### src/rtl/freq_down_counter.sv
// Reloadable APU waveform down-counter: counts (PERIOD_BASE - freq) ticks per period,
// strobes expire on each period end and advances a duty-step index.
module freq_down_counter #(
  parameter int WIDTH       = 11,
  parameter int PERIOD_BASE = 2**WIDTH,
  parameter int STEPS       = 8,
  localparam int CW         = $clog2(PERIOD_BASE) + 1,
  localparam int SW         = $clog2(STEPS)
) (
  input  logic             clk,
  input  logic             reset,
  input  logic             tick,
  input  logic             trigger,
  input  logic             freq_we,
  input  logic [WIDTH-1:0] freq_in,
  output logic [CW-1:0]    count,
  output logic [SW-1:0]    step,
  output logic             running,
  output logic             expire,
  output logic             step_wrap,
  output logic [WIDTH-1:0] freq
);

  typedef enum logic {IDLE = 1'b0, RUN = 1'b1} state_t;

  state_t            state_q, state_d;
  logic [WIDTH-1:0]  freq_eff;
  logic [CW-1:0]     reload;
  logic              last_step;

  // A same-cycle write takes effect on a reload happening in that cycle.
  assign freq_eff  = freq_we ? freq_in : freq;
  assign reload    = CW'(PERIOD_BASE) - {{(CW-WIDTH){1'b0}}, freq_eff};
  assign last_step = (step == SW'(STEPS - 1));
  assign running   = (state_q == RUN);

  always_comb begin
    state_d   = state_q;
    expire    = 1'b0;
    step_wrap = 1'b0;
    if (trigger)
      state_d = RUN;
    else if (tick && running && (count == CW'(1)))
      expire = 1'b1;
    step_wrap = expire && last_step;
  end

  always_ff @(posedge clk) begin
    if (reset) begin
      state_q <= IDLE;
      freq    <= '0;
      count   <= CW'(PERIOD_BASE);
      step    <= '0;
    end else begin
      state_q <= state_d;
      if (freq_we)
        freq <= freq_in;
      if (trigger) begin
        count <= reload;
        step  <= '0;
      end else if (tick && running) begin
        if (expire) begin
          count <= reload;
          step  <= last_step ? '0 : step + SW'(1);
        end else begin
          count <= count - CW'(1);
        end
      end
    end
  end

endmodule

### config.mk
export PLATFORM = ihp-sg13g2
export DESIGN_NAME = freq_down_counter
export DESIGN_NICKNAME = d
export VERILOG_FILES = /design/src/rtl/freq_down_counter.sv
export SDC_FILE = /design/constraint.sdc
export NUM_CORES = 1
export LEC_CHECK = 0
export BUFFER_PORTS_ARGS = -buffer_cell sg13g2_buf_2
export CORE_UTILIZATION = 50
export CTS_CLUSTER_DIAMETER = 60
export DETAILED_ROUTE_END_ITERATION = 7
export HOLD_SLACK_MARGIN = 0.02
export PLACE_DENSITY = 0.78
export SLEW_MARGIN = 20
export SYNTH_ARGS = -nofsm -noshare
export SYNTH_HDL_FRONTEND = slang
export SYNTH_SLANG_ARGS = --single-unit
export TNS_END_PERCENT = 50
### constraint.sdc
create_clock -name clk -period 1.1 [get_ports clk]
set_clock_uncertainty 0.1 [all_clocks]
set_input_delay 0.165 -clock clk [delete_from_list [all_inputs] [get_ports clk]]
set_output_delay 0.165 -clock clk [all_outputs]
set_load 0.01 [all_outputs]
==> out/summary.md, run 1 <==
The top cell type's share of synthesized area was 41.0%. Sequential cells were found to cover 41.0% of the synthesized design area. The proportion of layout cells with a drive suffix above 1 is 22.8%, and the number of core rows is 20. The detailed-router iteration count before antenna repair was 4; the flip-flop and latch area was 0.00133 mm^2. Clock tree synthesis inserted a total of 5 buffers. The synthesized design spends more area on one cell type than any other, namely sg13g2_dfrbpq_1. The average size of a mapped cell came out at 16.5 um^2.

Setup violations remaining at the end of the flow were counted as 17. The number of distinct library cells after synthesis is 35, and the routed via count is 1742. The core area came out at 0.00602 mm^2. TritonCTS built the clock tree.

Data arrives at the worst endpoint at 1.07 ns. Across the run, the number of max-cap violations was 0. For the count of synthesis-stage warnings from yosys, the log shows 1.

Summed over all nets, the half-perimeter wirelength after detailed placement is 5190 um. For this block, the routed nets add up to 6560 um of wire. The starting DRC count in detailed routing came out at 82.

The synthesis-stage register bit count works out to 27. The run finished, with violations left. In the synthesized netlist the dominant register cell turns out to be sg13g2_dfrbpq_1.

After technology mapping, the gate count stands at 196. The filler cell count is 301. Entering global routing, the biggest net connects 9 pins.

The logs give 27 for the number of clock sinks and 2910 um for the routed length on Metal3. In the layout the commonest cells are sg13g2_buf_1, sg13g2_buf_2, sg13g2_tiehi. The areal power density over the cells works out to 544 mW/mm^2. The height of the die was 115 um.

The cell sitting at the root of the clock tree is a sg13g2_buf_4. The multi-input combinational cells in the finished layout cover a total of 0.00173 mm^2. In the global route stage, overall resource usage came out at 6.79%.

The final reports fail on setup timing. The total count of hold-check failures in the final report was 0. The tools report the beginning of the worst register-to-register path as count[11]$_SDFFE_PP1P_. After layout, the worst path uses 121% of the clock period.

The worst setup path is launched from a register. The mean routed wirelength per cell is 19.6 um, and the global placement routability congestion is 0.511. For the worst setup path, the data required time is 0.83 ns. The critical path ends at step_wrap. Ranked by total cell area, the synthesized netlist is headed by sg13g2_dfrbpq_1, sg13g2_mux2_1, sg13g2_xor2_1. The depth of the most critical reg-to-reg path was 7. Setup repair after global routing could not meet its margin everywhere. The path type of the worst min-delay path is primary input to register.

The transition time at the pin with the least slew margin is 0.218 ns. The logs give 0 for the global-route congestion overflow total and -0.19 ns for the register-to-register path setup slack. The global-route wire length before repair was 10300 um; the timing-limited maximum frequency was 749 MHz. The worst hold path passes through 3 cells. In this run the number of H-tree levels came out at 2.

The commonest non-fill, non-tap cell in the layout is sg13g2_buf_1. In this run the worst path has a maximum fanout of 3. The critical path starts at count[10]$_SDFFE_PP0P_. The run gives -0.234 ns as the worst setup slack after layout.

The clock passes through at most 2 buffers. The clock-pin slew on the worst setup and hold paths works out to 0.05 ns. In this run the cell area of the synthesized design comes to 0.00323 mm^2. Clock latency on the worst-skew pair, taken at its later pin, is 0.20 ns.

The number of antenna-violating nets in the routed design is 0. The net total in the final layout was 349; the max-slew violation count was 0. In this run the critical register-to-register path is captured at count[3]$_SDFFE_PP0P_. By startpoint and endpoint, the worst setup path is classified as register to primary output. The final hold slack was 0.104 ns; the number of placed I/O pins was 45. The area enclosed by the die boundary was 0.0133 mm^2; the via count of the first global-routing pass was 1731. During placement, the flow inserted port buffers numbering 44.

The detailed router put a total of 3530 um of wire on Metal2. The area growth from synthesis to layout is 33.3%. Number of inserted diodes: 0. The type of element capturing the critical path is a primary output. For this run, the share of the core covered by cells in the final layout is 71.4%. The inserted tap cell count is 0, and the number of max-fanout violations in the final report is 0. The number of antenna violations at the first check in global routing came out at 0. After detailed routing, the number of remaining DRC violations is 0. The remaining max-slew budget at the tightest pin is 91.3%, and the via density per instance is 5.22. For the finished layout, the period the worst path requires is 1.33 ns. For this configuration, the core starts out at a cell density of 53.6%.

The worst-case IR drop observed on VDD is 0.00526 V. The number of hold buffers added after CTS was 0. The logs give 130 nW for the static leakage and 115 um for the routed wire length on Metal4. From left edge to right edge, the die measures 115 um.
==> stage by stage <==
stage               TNS, ns  instances  setup slack [ns]  instance area (um^2)  power [mW]
CTS                   -2.04        329            -0.228                  4260        2.34
detailed placement    -1.10        316            -0.115                  4120        1.92
global placement     -0.891        316           -0.0906                  4120        1.91
global route          -4.15        334            -0.358                  4300        2.44
finish                -2.70        334            -0.234                  4300        2.34
floorplan            -0.152        222           -0.0384                  3430        1.74
==> flip-flops by register name (all words and copies together), names as in the netlist <==
register,cells
step,3
running,1
count,12
freq,11
==> cells in the mapped netlist, drive strengths merged (2+ instances only) <==
cell / n
nor2: 13
o21ai: 14
or4: 2
a221oi: 4
a21oi: 11
or3: 3
nand3: 5
nand4: 2
nor3: 13
xnor2: 9
a22oi: 4
buf: 8
nand2b: 7
dfrbpq: 27
nor4: 9
xor2: 11
nand3b: 2
nand2: 12
nor2b: 10
inv: 9
mux2: 9
or2: 3
and2: 6
==> worst max-delay path: stages (launching register included) <==
cell and delay (ns):
sg13g2_dfrbpq_1 0.19, sg13g2_nor4_2 0.18, sg13g2_and2_2 0.16, sg13g2_nand4_1 0.15
sg13g2_nor3_2 0.09, sg13g2_buf_2 0.10
==> timing repair <==
item / CTS / global route
pin swaps: 11 / 2
setup endpoints to repair: 16 / 17
resized for setup: 4 / 1
setup buffers: 6 / 5
hold endpoints to repair: 0 / 0
==> routing by layer <==
layer	vias up	track usage [%]	part of all wire [%]
Metal5	-	0	0
Metal4	0	0	1.8
Metal3	29	10.8	44
Metal2	758	17.1	54
Metal1	955	-	-
==> worst min-delay path by stage <==
stage	start	end	slack, ns
final	reset	freq[10]$_SDFF_PP0_	0.10
after global routing	reset	freq[10]$_SDFF_PP0_	0.10
after CTS	reset	freq[10]$_SDFF_PP0_	0.1
after detailed placement	step[2]$_SDFFE_PP0P_	step[2]$_SDFFE_PP0P_	0.26
after global placement	step[1]$_SDFFE_PP0P_	step[1]$_SDFFE_PP0P_	0.26
after floorplan	reset	freq[10]$_SDFF_PP0_	0.13
==> power by group <==
group | internal (mW) | switching (mW)
registers | 1.40 | 0.0338
clock network | 0.192 | 0.225
logic | 0.235 | 0.252
==> cells by family after synthesis <==
group,Yosys count,share of synthesized area [%]
AOI/OAI and AO/OA,34,10.6
xor gates and xnor gates,20,8.99
buffers and inverters,17,6.07
DFF,27,41.0
muxes,9,5.06
other,1,0.225
and+or+nand+nor,88,28.1
==> layout make-up <==
cell class | instances | area share, %
Timing Repair Buffer | 112 | 21.0
Inverter | 9 | 1.14
Clock buffer | 7 | 2.02
Sequential cell | 27 | 31.0
Tie cell | 27 | 4.56
Clock inverter | 1 | 0.127
Multi-Input combinational cell | 151 | 40.2
(Power assumes the default switching activity.)
==> run 2: changes to the inputs <==
--- a/config.mk
+++ b/config.mk
@@ -11,6 +11,7 @@
 export DETAILED_ROUTE_END_ITERATION = 7
 export HOLD_SLACK_MARGIN = 0.02
 export PLACE_DENSITY = 0.78
+export SETUP_SLACK_MARGIN = 0.5
 export SLEW_MARGIN = 20
 export SYNTH_ARGS = -nofsm -noshare
 export SYNTH_HDL_FRONTEND = slang
==> run 2 against run 1 <==
Against the previous run:
- the flow still finishes with violations (setup timing)
- utilization increased by 15 points
- hold slack improved by 0.025 ns
- die area stayed put
- routed wire length increased by 34%
==> out/summary.md, run 2 (synthesis gave the netlist of run 1 again) <==
The logs give 540 um for the routed wire length on Metal4 and 56.0% for the sequential share of power. For the number of antenna-violating nets in the routed design, the log shows 0. The clock-pin slew on the worst setup and hold paths was 0.05 ns. The worst-case IR drop observed on VDD is 0.00476 V. Final hold slack: 0.129 ns.

Number of max-fanout violations in the final report: 0. The floorplan step set the die height to 115 um. The proportion of layout cells with a drive suffix above 1 was 38.5%; the final standard cell utilization of the core was 86.0%. After floorplanning, the core was sized to cover 0.00602 mm^2. Pin placement for this block handled 45 I/O pins. The required time at the endpoint of the critical path is 0.83 ns, and the final critical-path share of the clock period is 128%.

The effective utilization at floorplan was 53.6%. Combinational logic is responsible for 28.0% of the overall power. The library cells used most frequently in the layout, excluding fill and tap cells, are sg13g2_buf_1, sg13g2_buf_2, sg13g2_buf_8.

The congestion estimate from routability-driven global placement came to 0.490. The inserted tap cell count was 0; the global-route wire length before repair was 12200 um. The starting DRC count in detailed routing was 143; the number of H-tree levels was 2. The run gives -0.306 ns as the worst setup slack after layout.

The register with the most flip-flops in the layout has 12 of them. Counting along the longest clock path gives a buffer depth of 2. Port buffering added 44 buffers.

The final reports fail on setup timing. In this run the critical register-to-register path is launched from count[10]$_SDFFE_PP0P_. The via count of the first global-routing pass is 1959. Counting instances, the worst hold path has a depth of 3. After detailed routing, the average wire length per cell comes to 24.9 um. The net total in the final layout was 368.

The first detailed-routing pass took 4 iterations. TritonCTS built the clock tree. Global routing used 11.0% of the available Metal3 tracks. The largest registers in the layout are count (12), freq (11), step (3). The number of antenna violations at the first check in global routing is 0, and the largest fanout on the critical path is 3. Internal power comes to 2.02 mW. The largest individual stage delay along the critical path comes from the cell sg13g2_dfrbpq_2.

The type of the setup path with the least slack was register to primary output. The horizontal die dimension was 115 um; the clock insertion delay at the later pin of the skew report was 0.20 ns. The worst hold path begins at reset. The total design power was 2.61 mW. The total wire length after detailed routing came out at 8790 um. The total count of hold-check failures in the final report was 0. Setup repair after global routing could not meet its margin everywhere. The max-slew violation count is 0, and the number of clock sinks is 27. Max-cap violations in this run came to 0. The layer flagged by global routing as most heavily used is Metal2.

The path type of the worst min-delay path was primary input to register. Traced cell by cell, the critical path runs through nor4_2 > and2_2 > nand4_1 > nor3_2 > buf_2. The worst hold path terminates at freq[10]$_SDFF_PP0_. For the number of inserted diodes, the log shows 0. Measured in cells, the most critical reg-to-reg path has a length of 8. The tools report the total routing usage reported by global routing as 7.88%.

The type of element capturing the critical path was a primary output. The Metal4 usage in global routing was 0%. The tools report the kind of launch point of the worst setup path as a register. The net switching share of the total power works out to 22.7%. The tree is rooted in a sg13g2_buf_4. In the final timing run, aggregate negative setup slack is -3.30 ns. Remaining max-slew budget at the tightest pin: 91.0%. In the routed design, unresolved DRC markers number 0. After detailed routing, the Metal3 layer carries 3340 um of wire. For this run, the number of standard cells in the final layout without fillers is 353.

In the routed layout, each cell is associated on average with a via count of 5.85. In this design, the stage delay of the slowest critical-path cell is 0.20 ns. The analysis attributes to cell leakage a power of 110 nW. The tools report the clock network fraction of design power as 16.1%.

Register with the most flip-flops: count. Timing would allow up to 711 MHz. The areal power density over the cells was 504 mW/mm^2.

The logs give 2065 for the routed via count and 5 for the CTS buffer count. The net switching power was 591 uW. Commonest non-fill, non-tap cell in the layout: sg13g2_buf_1. In this run the critical register-to-register path is captured at count[10]$_SDFFE_PP0P_.

The cell total after placement was 323. The run gives 17 as the number of endpoints failing setup at the final stage. The total overflow left after global routing is 0.

For the largest net degree at the start of global routing, the log shows 9. After detailed routing, the wire length on Metal2 is 4910 um. Area enclosed by the die boundary: 0.0133 mm^2.

The synthesis-to-finish area growth works out to 60.4%. Among cell families on the critical path, the largest total delay comes from simple AND/OR/NAND/NOR gates. Subtracting the final worst setup slack from the clock period gives 1.41 ns. The initialized floorplan defines 20 standard-cell rows. The flow ran to the end, but the final reports show violations. The register-to-register path setup slack is -0.25 ns, and the transition time at the pin with the least slew margin is 0.226 ns. The critical path buffer and inverter count is 1. Summed over all nets, the half-perimeter wirelength after detailed placement is 5640 um. The Metal2 usage came out at 22.0%. The worst endpoint data arrival time was 1.14 ns.
run 2: power by group through the flow:
stage	Clock, mW	Sequential (mW)	Combinational [mW]
finish	0.419	1.46	0.729
global route	0.453	1.46	0.781
CTS	0.424	1.45	0.609
detailed placement	0	1.45	0.481
global placement	0	1.45	0.466
floorplan	0	1.47	0.270
run 2: layer usage:
metal,share of wire [%],vias up
Metal1,-,998
Metal2,56,969
Metal3,38,98
Metal4,6.1,0
Metal5,0,-
run 2: what timing repair did:
action	in CTS	in global routing
hold buffers	0	0
endpoints found under the setup margin	56	56
setup buffers	15	7
gates resized for setup	69	36
pin swaps	19	14
run 2: layout make-up:
type / instances / area, um^2
fillers: 201 / 846
multi-input cells: 151 / 1770
repair buffers: 131 / 1710
inverters: 9 / 50.8
clock inverters: 1 / 5.44
clock buffers: 7 / 87.1
flip-flops and latches: 27 / 1370
tie cells: 27 / 196
run 2: metrics by stage:
step | instance area [um^2] | worst slack [ns]
2_1_floorplan | 3430 | -0.0384
3_3_place_gp | 4160 | -0.0994
3_5_place_dp | 4160 | -0.162
4_1_cts | 4810 | -0.220
5_1_grt | 5180 | -0.379
6_report | 5180 | -0.306
run 2: tightest hold or removal path, cell delays in order:
cell	delay (ns)
sg13g2_buf_2	0.11
sg13g2_nor2_1	0.07
sg13g2_buf_1	0.06
run 2: worst max-delay path by stage:
stage / start / slack [ns] / cells after the start / to
after CTS: count[4]$_SDFFE_PP0P_ / -0.22 / 5 / step_wrap
final: count[10]$_SDFFE_PP0P_ / -0.31 / 5 / step_wrap
after floorplan: running$_SDFFE_PP0P_ / -0.04 / 6 / count[10]$_SDFFE_PP0P_
after global placement: freq_we / -0.1 / 6 / count[10]$_SDFFE_PP0P_
after global routing: count[10]$_SDFFE_PP0P_ / -0.38 / 5 / step_wrap
after detailed placement: freq_we / -0.16 / 6 / count[10]$_SDFFE_PP0P_
